File: config.mk
export PLATFORM = ihp-sg13g2
export DESIGN_NAME = stereo_gain_stage
export DESIGN_NICKNAME = d
export VERILOG_FILES = /design/src/rtl/stereo_gain_stage.sv
export SDC_FILE = /design/constraint.sdc
export NUM_CORES = 2
export LEC_CHECK = 0
export ABC_AREA = 1
export BUFFER_PORTS_ARGS = -buffer_cell sg13g2_buf_4
export CELL_PAD_IN_SITES_DETAIL_PLACEMENT = 0
export CELL_PAD_IN_SITES_GLOBAL_PLACEMENT = 1
export CORE_MARGIN = 20
export CORE_UTILIZATION = 30
export CTS_BUF_LIST = sg13g2_buf_2
export DETAILED_ROUTE_END_ITERATION = 8
export GPL_TIMING_DRIVEN = 0
export PLACE_DENSITY_LB_ADDON = 0.08
export SKIP_LAST_GASP = 1
export SYNTH_ARGS = -nofsm -noshare
export SYNTH_HDL_FRONTEND = slang
export SYNTH_SLANG_ARGS = --single-unit
File: constraint.sdc
create_clock -name clk -period 3.6 [get_ports clk]
set_input_delay 0.36 -clock clk [delete_from_list [all_inputs] [get_ports clk]]
set_output_delay 0.36 -clock clk [all_outputs]
set_load 0.005 [all_outputs]
File: src/rtl/stereo_gain_stage.sv
// Mono-to-stereo gain stage: per-channel Q1.7 gain with saturation,
// then a soft mute/unmute ramp, emitted as packed {left, right} words.
module stereo_gain_stage #(
    parameter int SAMPLE_W  = 24,
    parameter int GAIN_W    = 8,
    parameter int RAMP_STEP = 16
) (
    input  logic                    clk,
    input  logic                    arst_n,
    input  logic [SAMPLE_W-1:0]     in_data,
    input  logic                    in_valid,
    output logic                    in_ready,
    input  logic [GAIN_W-1:0]       gain_l,
    input  logic [GAIN_W-1:0]       gain_r,
    input  logic                    mute,
    output logic [2*SAMPLE_W-1:0]   out_data,
    output logic                    out_valid,
    input  logic                    out_ready,
    output logic                    muted
);

    localparam int ATT_W = 8;
    localparam int P_W   = SAMPLE_W + GAIN_W + 1;
    localparam int Q_W   = SAMPLE_W + ATT_W + 1;

    localparam logic [ATT_W-1:0] ATT_FULL = 8'd128;
    localparam logic [ATT_W:0]   STEP_EXT = RAMP_STEP[ATT_W:0];

    typedef enum logic [1:0] {
        ST_MUTED     = 2'd0,
        ST_RAMP_UP   = 2'd1,
        ST_RUN       = 2'd2,
        ST_RAMP_DOWN = 2'd3
    } ramp_e;

    function automatic logic [SAMPLE_W-1:0] sat(
        input logic signed [P_W-1:0] v
    );
        logic [SAMPLE_W-1:0] r;
        if (&v[P_W-1:SAMPLE_W-1] || ~|v[P_W-1:SAMPLE_W-1]) begin
            r = v[SAMPLE_W-1:0];
        end else if (v[P_W-1]) begin
            r = {1'b1, {(SAMPLE_W-1){1'b0}}};
        end else begin
            r = {1'b0, {(SAMPLE_W-1){1'b1}}};
        end
        return r;
    endfunction

    function automatic logic [SAMPLE_W-1:0] scale_gain(
        input logic [SAMPLE_W-1:0] s,
        input logic [GAIN_W-1:0]   g
    );
        logic signed [P_W-1:0] a;
        logic signed [P_W-1:0] b;
        logic signed [P_W-1:0] p;
        a = {{(P_W-SAMPLE_W){s[SAMPLE_W-1]}}, s};
        b = {{(P_W-GAIN_W){1'b0}}, g};
        p = (a * b) >>> 7;
        return sat(p);
    endfunction

    // att never exceeds 128, so the shifted product always fits
    function automatic logic [SAMPLE_W-1:0] scale_att(
        input logic [SAMPLE_W-1:0] s,
        input logic [ATT_W-1:0]    att
    );
        logic signed [Q_W-1:0] a;
        logic signed [Q_W-1:0] b;
        a = {{(Q_W-SAMPLE_W){s[SAMPLE_W-1]}}, s};
        b = {{(Q_W-ATT_W){1'b0}}, att};
        return SAMPLE_W'((a * b) >>> 7);
    endfunction

    ramp_e                 state_q, state_d;
    logic [ATT_W-1:0]      att_q, att_d;

    logic                  s1_valid_q, s1_valid_d;
    logic [SAMPLE_W-1:0]   s1_l_q, s1_l_d;
    logic [SAMPLE_W-1:0]   s1_r_q, s1_r_d;
    logic [ATT_W-1:0]      s1_att_q, s1_att_d;

    logic                  out_valid_q, out_valid_d;
    logic [2*SAMPLE_W-1:0] out_data_q, out_data_d;

    logic                  stall;
    logic                  in_acc;
    logic [ATT_W:0]        att_up_w;
    logic [ATT_W-1:0]      att_up;
    logic [ATT_W-1:0]      att_dn;

    always_comb begin
        stall    = out_valid_q && !out_ready;
        in_ready = !stall;
        in_acc   = in_valid && !stall;
    end

    always_comb begin
        att_up_w = {1'b0, att_q} + STEP_EXT;
        if (att_up_w >= {1'b0, ATT_FULL}) begin
            att_up = ATT_FULL;
        end else begin
            att_up = att_up_w[ATT_W-1:0];
        end
        if ({1'b0, att_q} <= STEP_EXT) begin
            att_dn = '0;
        end else begin
            att_dn = att_q - STEP_EXT[ATT_W-1:0];
        end
    end

    always_ff @(posedge clk or negedge arst_n) begin
        if (!arst_n) begin
            state_q <= ST_MUTED;
            att_q   <= '0;
        end else begin
            state_q <= state_d;
            att_q   <= att_d;
        end
    end

    // Ramp only moves on accepted samples; reversal takes effect at once
    always_comb begin
        state_d = state_q;
        att_d   = att_q;
        if (in_acc) begin
            unique case (state_q)
                ST_RUN: begin
                    if (mute) begin
                        att_d   = att_dn;
                        state_d = (att_dn == '0) ? ST_MUTED : ST_RAMP_DOWN;
                    end
                end
                ST_MUTED: begin
                    if (!mute) begin
                        att_d   = att_up;
                        state_d = (att_up == ATT_FULL) ? ST_RUN : ST_RAMP_UP;
                    end
                end
                ST_RAMP_DOWN, ST_RAMP_UP: begin
                    if (mute) begin
                        att_d   = att_dn;
                        state_d = (att_dn == '0) ? ST_MUTED : ST_RAMP_DOWN;
                    end else begin
                        att_d   = att_up;
                        state_d = (att_up == ATT_FULL) ? ST_RUN : ST_RAMP_UP;
                    end
                end
                default: begin
                    att_d   = '0;
                    state_d = ST_MUTED;
                end
            endcase
        end
    end

    always_comb begin
        muted = (state_q == ST_MUTED);
    end

    always_comb begin
        s1_valid_d = s1_valid_q;
        s1_l_d     = s1_l_q;
        s1_r_d     = s1_r_q;
        s1_att_d   = s1_att_q;
        if (!stall) begin
            s1_valid_d = in_valid;
        end
        if (in_acc) begin
            s1_l_d   = scale_gain(in_data, gain_l);
            s1_r_d   = scale_gain(in_data, gain_r);
            s1_att_d = att_q;
        end
    end

    always_comb begin
        out_valid_d = out_valid_q;
        out_data_d  = out_data_q;
        if (!stall) begin
            out_valid_d = s1_valid_q;
            if (s1_valid_q) begin
                out_data_d = {scale_att(s1_l_q, s1_att_q),
                              scale_att(s1_r_q, s1_att_q)};
            end
        end
    end

    always_ff @(posedge clk or negedge arst_n) begin
        if (!arst_n) begin
            s1_valid_q  <= 1'b0;
            s1_l_q      <= '0;
            s1_r_q      <= '0;
            s1_att_q    <= '0;
            out_valid_q <= 1'b0;
            out_data_q  <= '0;
        end else begin
            s1_valid_q  <= s1_valid_d;
            s1_l_q      <= s1_l_d;
            s1_r_q      <= s1_r_d;
            s1_att_q    <= s1_att_d;
            out_valid_q <= out_valid_d;
            out_data_q  <= out_data_d;
        end
    end

    assign out_valid = out_valid_q;
    assign out_data  = out_data_q;

endmodule

File: ihp-sg13g2_excerpts/config.mk
# Some lines of ihp-sg13g2/config.mk
# The design's config.mk overrides what is set with ?=.
export DONT_USE_CELLS += \
sg13g2_lgcp_1 \
sg13g2_sighold \
sg13g2_slgcp_1 \
sg13g2_dfrbp_2
export IO_PLACER_V ?= Metal2
export IO_PLACER_H ?= Metal3
export MIN_ROUTING_LAYER    ?= Metal2
export MAX_ROUTING_LAYER    ?= Metal5
File: ihp-sg13g2_excerpts/tech.lef
# Some lines of ihp-sg13g2/lef/sg13g2_tech.lef
LAYER Metal2
  TYPE ROUTING ;
  DIRECTION VERTICAL ;
  PITCH 0.48 ;
  WIDTH 0.20 ;
END Metal2
LAYER Metal3
  TYPE ROUTING ;
  DIRECTION HORIZONTAL ;
  PITCH 0.42 ;
  WIDTH 0.20 ;
END Metal3
LAYER Metal4
  TYPE ROUTING ;
  DIRECTION VERTICAL ;
  PITCH 0.48 ;
  WIDTH 0.20 ;
END Metal4
LAYER Metal5
  TYPE ROUTING ;
  DIRECTION HORIZONTAL ;
  PITCH 0.42 ;
  WIDTH 0.20 ;
END Metal5
# Some lines of ihp-sg13g2/lef/sg13g2_stdcell.lef
SITE CoreSite
  CLASS CORE ;
  SIZE 0.48 BY 3.78 ;
END CoreSite
File: ihp-sg13g2_excerpts/setRC.tcl
# Some lines of ihp-sg13g2/setRC.tcl
# kohm/um and pF/um, for estimates until the routed wires are extracted.
set_layer_rc -layer Metal2 -resistance 2.53519E-03 -capacitance 1.69121E-04
set_layer_rc -layer Metal3 -resistance 1.54329E-03 -capacitance 1.82832E-04
set_layer_rc -layer Metal4 -resistance 6.31424E-04 -capacitance 1.66454E-04
set_layer_rc -layer Metal5 -resistance 6.84051E-04 -capacitance 8.57431E-05
set_wire_rc -signal -resistance 2.07259E-03 -capacitance 1.73072E-04
set_wire_rc -clock -resistance 2.48603E-03 -capacitance 1.44812E-04
File: ihp-sg13g2_excerpts/cells.lib
/* Excerpt of the cell library that the flow read, with its values unchanged. It holds, for a
   selection of cell families, the type with the most total area after synthesis. It also covers
   part of the worst setup path after synthesis. Some of that path's arcs have their delay table, in
   full. Other cells, attributes and tables are omitted. */
/* ihp-sg13g2/lib/sg13g2_stdcell_typ_1p20V_25C.lib */
library (sg13g2_stdcell_typ_1p20V_25C) {
  delay_model : table_lookup;
  capacitive_load_unit (1,pf);
  leakage_power_unit : "1pW";
  time_unit : "1ns";
  voltage_unit : "1V";
  nom_temperature : 25;
  nom_voltage : 1.2;
  operating_conditions (sg13g2_stdcell_typ_1p20V_25C) {
    process : 1;
    temperature : 25;
    voltage : 1.2;
  }
  lu_table_template (TIMING_DELAY_7x7ds1) {
    variable_1 : input_net_transition;
    variable_2 : total_output_net_capacitance;
  }
  cell (sg13g2_buf_8) {
    area : 23.5872;
    pin (X) {
      direction : "output";
      function : "A";
      timing () {
        related_pin : "A";
        timing_sense : positive_unate;
        timing_type : combinational;
        cell_rise (TIMING_DELAY_7x7ds1) {
          index_1 ("0.0186, 0.0966, 0.174, 0.3294, 0.6408, 1.263, 2.5074");
          index_2 ("0.001, 0.1872, 0.312, 0.5184, 0.864, 1.44, 2.4");
          values ( \
            "0.0558704, 0.128711, 0.172578, 0.244419, 0.365035, 0.565099, 0.898737", \
            "0.0936785, 0.167695, 0.211413, 0.283443, 0.403843, 0.604508, 0.938082", \
            "0.118276, 0.194256, 0.23788, 0.309986, 0.430223, 0.630608, 0.964049", \
            "0.153844, 0.234287, 0.277558, 0.348997, 0.468887, 0.668695, 1.00243", \
            "0.202884, 0.292883, 0.335451, 0.406911, 0.526009, 0.725633, 1.05896", \
            "0.269509, 0.377137, 0.419155, 0.489546, 0.608051, 0.806617, 1.13888", \
            "0.359444, 0.487487, 0.536873, 0.606497, 0.725066, 0.923544, 1.25452" \
          );
        }
      }
    }
    pin (A) {
      direction : "input";
      capacitance : 0.00856578;
      rise_capacitance : 0.00870885;
      fall_capacitance : 0.00842272;
    }
  }
  cell (sg13g2_dfrbpq_1) {
    area : 48.9888;
    cell_leakage_power : 510.516;
    pin (Q) {
      direction : "output";
      function : "IQ";
    }
    pin (CLK) {
      direction : "input";
      capacitance : 0.00276968;
      rise_capacitance : 0.00296935;
      fall_capacitance : 0.00253673;
    }
    pin (D) {
      direction : "input";
      capacitance : 0.00141962;
      rise_capacitance : 0.00140953;
      fall_capacitance : 0.00142972;
    }
    pin (RESET_B) {
      direction : "input";
      capacitance : 0.00508666;
      rise_capacitance : 0.00509659;
      fall_capacitance : 0.00507838;
    }
    ff (IQ,IQN) {
      clear : "RESET_B'";
      clocked_on : "CLK";
      next_state : "D";
    }
  }
  cell (sg13g2_nand2_1) {
    area : 7.2576;
    cell_leakage_power : 81.2456;
    pin (Y) {
      direction : "output";
      function : "!(A*B)";
    }
    pin (A) {
      direction : "input";
      capacitance : 0.00288593;
      rise_capacitance : 0.00292764;
      fall_capacitance : 0.00284422;
    }
    pin (B) {
      direction : "input";
      capacitance : 0.00297812;
      rise_capacitance : 0.00309603;
      fall_capacitance : 0.0028602;
    }
  }
  cell (sg13g2_nand2_2) {
    area : 10.8864;
    pin (Y) {
      direction : "output";
      function : "!(A*B)";
      timing () {
        related_pin : "A";
        timing_sense : negative_unate;
        timing_type : combinational;
        cell_rise (TIMING_DELAY_7x7ds1) {
          index_1 ("0.0186, 0.0966, 0.174, 0.3294, 0.6408, 1.263, 2.5074");
          index_2 ("0.001, 0.0468, 0.078, 0.1296, 0.216, 0.36, 0.6");
          values ( \
            "0.0204448, 0.0866931, 0.130066, 0.201709, 0.321519, 0.521535, 0.854174", \
            "0.0389719, 0.129352, 0.17423, 0.246253, 0.366263, 0.566894, 0.898911", \
            "0.0479238, 0.162963, 0.213153, 0.287989, 0.408361, 0.608127, 0.94122", \
            "0.0586559, 0.215349, 0.278572, 0.365618, 0.493871, 0.696396, 1.0294", \
            "0.0700427, 0.290943, 0.376267, 0.490198, 0.644725, 0.866484, 1.20814", \
            "0.0791267, 0.387389, 0.510154, 0.665455, 0.870482, 1.14542, 1.53377", \
            "0.0791996, 0.503868, 0.678895, 0.90381, 1.19155, 1.56492, 2.05927" \
          );
        }
      }
    }
    pin (A) {
      direction : "input";
      capacitance : 0.00559162;
      rise_capacitance : 0.00568422;
      fall_capacitance : 0.00549903;
    }
    pin (B) {
      direction : "input";
      capacitance : 0.00571313;
      rise_capacitance : 0.00595231;
      fall_capacitance : 0.00547395;
    }
  }
  cell (sg13g2_xnor2_1) {
    area : 14.5152;
    cell_leakage_power : 194.767;
    pin (Y) {
      direction : "output";
      function : "!(A^B)";
      timing () {
        related_pin : "A";
        timing_sense : non_unate;
        timing_type : combinational;
        cell_rise (TIMING_DELAY_7x7ds1) {
          index_1 ("0.0186, 0.0966, 0.174, 0.3294, 0.6408, 1.263, 2.5074");
          index_2 ("0.001, 0.0234, 0.039, 0.0648, 0.108, 0.18, 0.3");
          values ( \
            "0.0543961, 0.186415, 0.276347, 0.425112, 0.673708, 1.0878, 1.77715", \
            "0.0819378, 0.218583, 0.308879, 0.457737, 0.706543, 1.12047, 1.81123", \
            "0.0990472, 0.246367, 0.337443, 0.486359, 0.735361, 1.15033, 1.8393", \
            "0.12188, 0.295512, 0.392438, 0.544284, 0.793939, 1.20834, 1.89846", \
            "0.150674, 0.374493, 0.486539, 0.652652, 0.911142, 1.32857, 2.01918", \
            "0.186094, 0.487448, 0.627663, 0.825129, 1.11529, 1.55645, 2.25615", \
            "0.232454, 0.638056, 0.827124, 1.08221, 1.43543, 1.94333, 2.70026" \
          );
        }
      }
    }
    pin (A) {
      direction : "input";
      capacitance : 0.00562179;
      rise_capacitance : 0.00565498;
      fall_capacitance : 0.0055886;
    }
    pin (B) {
      direction : "input";
      capacitance : 0.00508831;
      rise_capacitance : 0.00510961;
      fall_capacitance : 0.00506701;
    }
  }
}
## Word-level counts from Yosys, hierarchy flattened

Index checks and enable logic that the tools add are counted.

- Input port bits: 45
- Register bits: 116

- Mux-type cells: 16
- Reductions and logical operators: 17
- Bitwise operators: 1
- Multipliers: 4
- Add/subtract/negate cells: 2
- Magnitude comparators: 2
- Equality and inequality tests: 6

Operators by type and width:

| operator | number |
|---|---|
| two-way mux 24 bit | 4 |
| multiplier 24 x 9 -> 33 bit | 2 |
| multiplier 24 x 9 -> 31 bit | 2 |
| two-way mux 8 bit | 5 |
| one-hot mux 8 bit (3 select lines) | 1 |
| two-way mux 2 bit | 5 |
| adder 8 x 5 -> 9 bit (second input constant) | 1 |
| greater-or-equal comparator 9 x 8 -> 1 bit (second input constant) | 1 |
| AND reduction 3 bit | 3 |
| equality test 8 bit (second input constant) | 1 |
| less-or-equal comparator 8 x 5 -> 1 bit (second input constant) | 1 |
| zero test 8 bit | 1 |
| subtractor 8 x 5 -> 8 bit (second input constant) | 1 |
| one-hot mux 2 bit (3 select lines) | 1 |
| OR reduction 3 bit | 2 |
| equality test 2 bit (second input constant) | 2 |
| zero test 1 bit | 4 |
| != test 2 bit (second input constant) | 2 |
| equality test 2 x 1 -> 1 bit (second input constant) | 1 |
| logical AND 1 bit | 2 |
| zero test 2 bit | 1 |
| logical OR 1 bit | 2 |
| AND reduction 2 bit | 1 |
| OR reduction 2 bit | 1 |
| inverter 1 bit | 1 |

## Depth between registers and ports, before layout

- Depth after elaboration: 7
- Gate-level depth with buffers: 47

## Least setup slack after synthesis

OpenSTA, ideal clock, no wires.

- Kind: input-to-reg
- From: input gain_l[1]
- To: register s1_l_q[10]
- Slack: 371 ps
- Stages on the path: 38
- Required time: 3,479 ps
- Arrival: 3,108 ps
- Cells stage by stage: buf_8 buf_16 nand2_2 xnor2_1 xnor2_1 xor2_1 xnor2_1 nand2_2 nand2b_2 xnor2_1 xnor2_1 xnor2_1 nand3_1 nand2_2 nand2_2 nand2_2 nand3_1 nand2_2 [... 2 more ...] nand2_2 nand2_2 nand2_2 nand2_2 nand2_2 nand2_2 nand2_2 nand2_2 nand2_2 nand2_2 nand2_2 nand2_2 nand2_2 xnor2_1 buf_4 buf_16 nand2_1 a21oi_2

- Longest elaborated chain between the ends: 5

Ends and longest elaborated chain:

| element | line | source |
|---|---|---|
| from (decl) | 13 | `input logic [GAIN_W-1:0] gain_l,` |
| multiplier 24 x 9 -> 33 bit * | 59 | `p = (a * b) >>> 7;` |
| OR reduction 3 bit | 40 | `if (&v[P_W-1:SAMPLE_W-1] \|\| ~\|v[P_W-1:SAMPLE_W-1]) begin` |
| zero test 1 bit | 40 |  |
| logical OR 1 bit | 40 |  |
| two-way mux 24 bit * | 40 |  |
| to (signal assigned) | 198 | `s1_l_q <= s1_l_d;` |
| to (decl) | 79 | `logic [SAMPLE_W-1:0] s1_l_q, s1_l_d;` |

Every way passes the cells marked *; elsewhere a longest branch is shown, timed or not.
A chain may end at the register's enable or synchronous reset.

## Final worst setup path

- From: register s1_att_q[1]
- To: register out_data_q[44] (netlist: out_data[44])

- Longest elaborated chain between the ends: 1

Ends and longest elaborated chain:

| element | line | source |
|---|---|---|
| from (decl) | 81 | `logic [ATT_W-1:0] s1_att_q, s1_att_d;` |
| from (signal assigned) | 200 | `s1_att_q <= s1_att_d;` |
| multiplier 24 x 9 -> 31 bit | 72 | `return SAMPLE_W'((a * b) >>> 7);` |
| to (signal assigned) | 202 | `out_data_q <= out_data_d;` |
| to (decl) | 84 | `logic [2*SAMPLE_W-1:0] out_data_q, out_data_d;` |

No other way between the ends.

## Use of the excerpt's cells after synthesis

Instances and area:

| cell type | number | area of all instances (um^2) |
|---|---|---|
| nand2_1 | 1,244 | 9,028.5 |
| xnor2_1 | 618 | 8,970.4 |
| dfrbpq_1 | 116 | 5,682.7 |
| nand2_2 | 137 | 1,491.4 |
| buf_8 | 50 | 1,179.4 |
| other types (27) | 3,362 | 32,055.4 |
| total | 5,527 | 58,407.7 |

## Slew, load and delay along the worst setup path after synthesis

OpenSTA, ideal clock, no wires.

- Kind: input-to-reg
- Input arrival: 0.3600 ns

Arcs:

| cell type | arc | transitions | slew at the input (ns) | fanout | load (pF) | cell delay (ns) | output arrival (ns) |
|---|---|---|---|---|---|---|---|
| buf_8 | A -> X | rise -> rise | 0.0000 | 5 | 0.0326 | 0.0592 | 0.4192 |
| buf_16 | A -> X | rise -> rise | 0.0288 | 10 | 0.0334 | 0.0673 | 0.4865 |
| nand2_2 | B -> Y | rise -> fall | 0.0228 | 3 | 0.0106 | 0.0559 | 0.5424 |
| xnor2_1 | A -> Y | fall -> rise | 0.0480 | 2 | 0.0081 | 0.1072 | 0.6496 |
| xnor2_1 | B -> Y | rise -> rise | 0.1012 | 2 | 0.0082 | 0.1236 | 0.7732 |
| xor2_1 | B -> X | rise -> rise | 0.1077 | 3 | 0.0132 | 0.1804 | 0.9536 |
| xnor2_1 | B -> Y | rise -> rise | 0.1405 | 2 | 0.0111 | 0.1530 | 1.1065 |
| nand2_2 | B -> Y | rise -> fall | 0.1354 | 2 | 0.0084 | 0.0837 | 1.1902 |
| nand2b_2 | B -> Y | fall -> rise | 0.0497 | 2 | 0.0080 | 0.0391 | 1.2293 |
| xnor2_1 | A -> Y | rise -> rise | 0.0352 | 3 | 0.0129 | 0.1311 | 1.3604 |
| xnor2_1 | B -> Y | rise -> rise | 0.1442 | 1 | 0.0051 | 0.1261 | 1.4865 |
| xnor2_1 | B -> Y | rise -> rise | 0.0917 | 2 | 0.0061 | 0.1137 | 1.6002 |
| [... 14 more ...] | n/a | n/a | n/a | n/a | n/a | n/a | n/a |
| nand2_2 | A -> Y | rise -> fall | 0.0473 | 1 | 0.0055 | 0.0461 | 2.4414 |
| nand2_2 | A -> Y | fall -> rise | 0.0343 | 2 | 0.0108 | 0.0394 | 2.4808 |
| nand2_2 | A -> Y | rise -> fall | 0.0421 | 1 | 0.0055 | 0.0446 | 2.5254 |
| nand2_2 | A -> Y | fall -> rise | 0.0346 | 2 | 0.0108 | 0.0395 | 2.5648 |
| nand2_2 | A -> Y | rise -> fall | 0.0401 | 2 | 0.0084 | 0.0507 | 2.6155 |
| nand2_2 | A -> Y | fall -> rise | 0.0410 | 2 | 0.0086 | 0.0379 | 2.6535 |
| nand2_2 | A -> Y | rise -> fall | 0.0348 | 2 | 0.0079 | 0.0479 | 2.7014 |
| xnor2_1 | B -> Y | fall -> rise | 0.0406 | 1 | 0.0039 | 0.0724 | 2.7738 |
| buf_4 | A -> X | rise -> rise | 0.0724 | 5 | 0.0436 | 0.1348 | 2.9086 |
| buf_16 | A -> X | rise -> rise | 0.0610 | 10 | 0.0320 | 0.0826 | 2.9912 |
| nand2_1 | A -> Y | rise -> fall | 0.0239 | 1 | 0.0060 | 0.0529 | 3.0441 |
| a21oi_2 | A2 -> Y | fall -> rise | 0.0512 | 1 | 0.0014 | 0.0637 | 3.1079 |

- Arrival: 3.1079 ns
- Required time: 3.4789 ns
- Slack: 0.3710 ns

==> results.ini <==
[sta]
worst_slack_ns = 0.0642
rsz0062_at_grt = yes
drv_fanout = 1
worst_pin_slew_ns = 0.471
finalSetupViolCount = 0
hold_violations = 0
holdWs_ns = 0.182
finClkSkew_ns = 0.0567
slew_viol_final = 0
period_needed_ns = 3.54
slew-limit-headroom_pct = 81.2
final.setup.tns_ns = 0
period_share_pct = 98.2
timing.fmax_mhz = 283

[clocking]
postCtsHoldBufs = 0
clk_pin_slew_worst_paths_ns = 0.10
clkLatencyLatePin_ns = 0.52
clock_sinks = 116
cts_buffer_depth = 3
cts_tree = built
numCtsBuffers = 49
clockRootBuffer = buf_2
htreeDepth = 5

[pwr]
leakage_nw = 8150
power_density_mw_per_mm2 = 413
vdd_drop_max_mv = 39.4

[final_layout]
fill_cells = 13721
drive_gt1_share_pct = 12.4
fin_util_pct = 34.1
seq_area_mm2 = 0.00569
stdcell_count = 6165
multi_input_comb_area_mm2 = 0.0466
syn_to_final_growth_pct = 12.7
final_net_count = 6199

[placed_design]
portBuffers = 55
place_congestion = 0.467
hpwl_um = 130000
placed_cells = 5770
pre_cts_ws_ns = -1.32

[setup_path]
slowest_delay_ns = 0.25
critPathArrivalTime_ns = 3.90
worst_setup_path_start_kind = flip-flop
crit_path_max_fanout = 8
cp_top_family = simple AND/OR/NAND/NOR gates
critPathBufInv = 7
crit_required_ns = 3.96
rrSetupSlack_ns = 0.06
crit_slowest_cell = dfrbpq_2
cpMostUsedCell = nand2_2
path_class = flip-flop to flip-flop
endpoint_kind = flip-flop

[route]
dr.first_iter.drc_count = 1293
viasPerCell = 5.42
wl_metal4_um = 3740
wirelength_um = 153000
wl_metal2_um = 82200
vias = 33385
wl_metal3_um = 67400
route.detailed.drc = 0
wl_per_cell_um = 24.9
drt-pass1-iter-count = 5
ant_nets = 0

[grt]
grt_antenna_before_repair = 4
grt_max_degree = 17
grtUsageTotal_pct = 8.40
grt_pass1_wl_um = 226000
grt_pass1_vias = 33139
grt_overflow = 0

[run_status]
violations = max-fanout violations
status = complete, but fails checks

[floorplanning]
die-area_mm2 = 0.232
start_util_pct = 30.2
tapCellCount = 0
die_h_um = 481
rows = 116
ios = 96
core_area_mm2 = 0.193
die_w_um = 481

[logic_synthesis]
synth_nets = 5572
yosysSeqAreaShare_pct = 9.73
ys_ff_latch = 116
synthFlopType = dfrbpq_1
synthesis.area_mm2 = 0.0584
syn_area_per_cell_um2 = 10.6
ys.warnings.count = 1
netlist_instances = 5527
synth_cell_types = 32

[run]
max_cap_viol_count = 0

[min_path]
worstHoldPathType = input pin to flip-flop

final cells by class:
type / count / share of cell area (%)
clock inverters: 12 / 0.0992
flip-flops and latches: 116 / 8.65
clock buffers: 49 / 0.675
repair buffers: 579 / 9.00
multi-input cells: 4573 / 70.8
diodes: 1 / 0.00827
plain buffers: 246 / 5.82
inverters: 589 / 4.95
stage by stage:
stage | total power, mW | area [um2]
floorplan | 18.9 | 58400
global placement | 23.0 | 59200
detailed placement | 23.6 | 60600
CTS | 25.7 | 63400
global route | 30.0 | 65800
finish | 27.2 | 65800
cell usage after synthesis, types with 39 or more instances:
cell      instances  area, um2
xnor2_1         618       8970
a21oi_1         330       2990
nor2b_1          99        898
o21ai_1         230       2090
a21o_1          158       2010
and2_1          182       1650
nand2_1        1244       9030
xor2_1          567       8230
buf_2            56        508
nand2_2         137       1490
a21oi_2          41        595
nand3_1         110        998
dfrbpq_1        116       5680
buf_1            93        675
inv_1           587       3200
nand2b_1        174       1580
nor2_1          547       3970
or2_1            39        354
buf_8            50       1180
cells by family (layout without fill, tap and decap cells):
family                    Yosys count  count (layout)  synth area share, %
AOI/OAI and AO/OA                 801             801                 14.0
xor gates and xnor gates         1185            1185                 29.4
other                               0               1                    0
DFF                               116             116                 9.73
buffers and inverters             838            1475                 11.7
and+or+nand+nor                  2587            2587                 35.2
path summary, 6_finish.rpt:
check                             from      endpoint  depth (start not counted)
max                        s1_att_q[1]  out_data[44]                         33
min                          out_ready     out_valid                          4
max reg2reg                s1_att_q[1]  out_data[44]                         33
min reg2reg                   att_q[3]      att_q[3]                          2
max in group asynchronous       arst_n      att_q[6]                          5
min in group asynchronous       arst_n   s1_att_q[7]                          3
worst reg2reg max path, delay by kind of cell (launching register included):
family	cells	stage delay, ns
buffers and inverters	7	0.55
AOI/OAI and AO/OA	2	0.22
and+or+nand+nor	18	1.35
xor gates and xnor gates	6	1.00
DFF	1	0.25
power breakdown:
| part | internal, mW | switching [mW] | total (mW) |
|---|---|---|---|
| clock | 0.280 | 0.463 | 0.751 |
| sequential | 2.67 | 0.162 | 2.84 |
| combinational | 10.7 | 12.9 | 23.6 |
placed cells by master (no fill, tap or decap), drive strengths merged:
cell,Yosys,layout
or2,39,39
nand2,1381,1381
a22oi,38,38
dfrbpq,116,116
nor3,28,28
nor4,2,2
o21ai,230,230
and2,183,183
a21oi,371,371
nor2b,102,102
inv,589,601
antennanp,0,1
a221oi,4,4
nand3b,7,7
nand2b,178,178
xor2,567,567
nor2,551,551
xnor2,618,618
buf,249,874
nand4,6,6
a21o,158,158
nand3,110,110
flip-flops by register name, summed over array words and instances, names as in the netlist:
signal	count
out_data	48
att_q	8
s1_l_q	24
s1_valid_q	1
s1_r_q	24
state_q	2
out_valid	1
s1_att_q	8
routing by layer:
metal | GRT usage, % | vias up | share of wire, %
Metal5 | 0 | - | 0
Metal4 | 0.113 | 0 | 2.4
Metal3 | 13.9 | 433 | 44
Metal2 | 20.2 | 14699 | 54
Metal1 | - | 18253 | -
timing repair:
item,4_1_cts,5_1_grt
setup endpoints to repair,70,67
pin swaps,111,269
hold endpoints to repair,0,0
resized for setup,213,266
setup buffers,183,162
(Power assumes the default switching activity.)
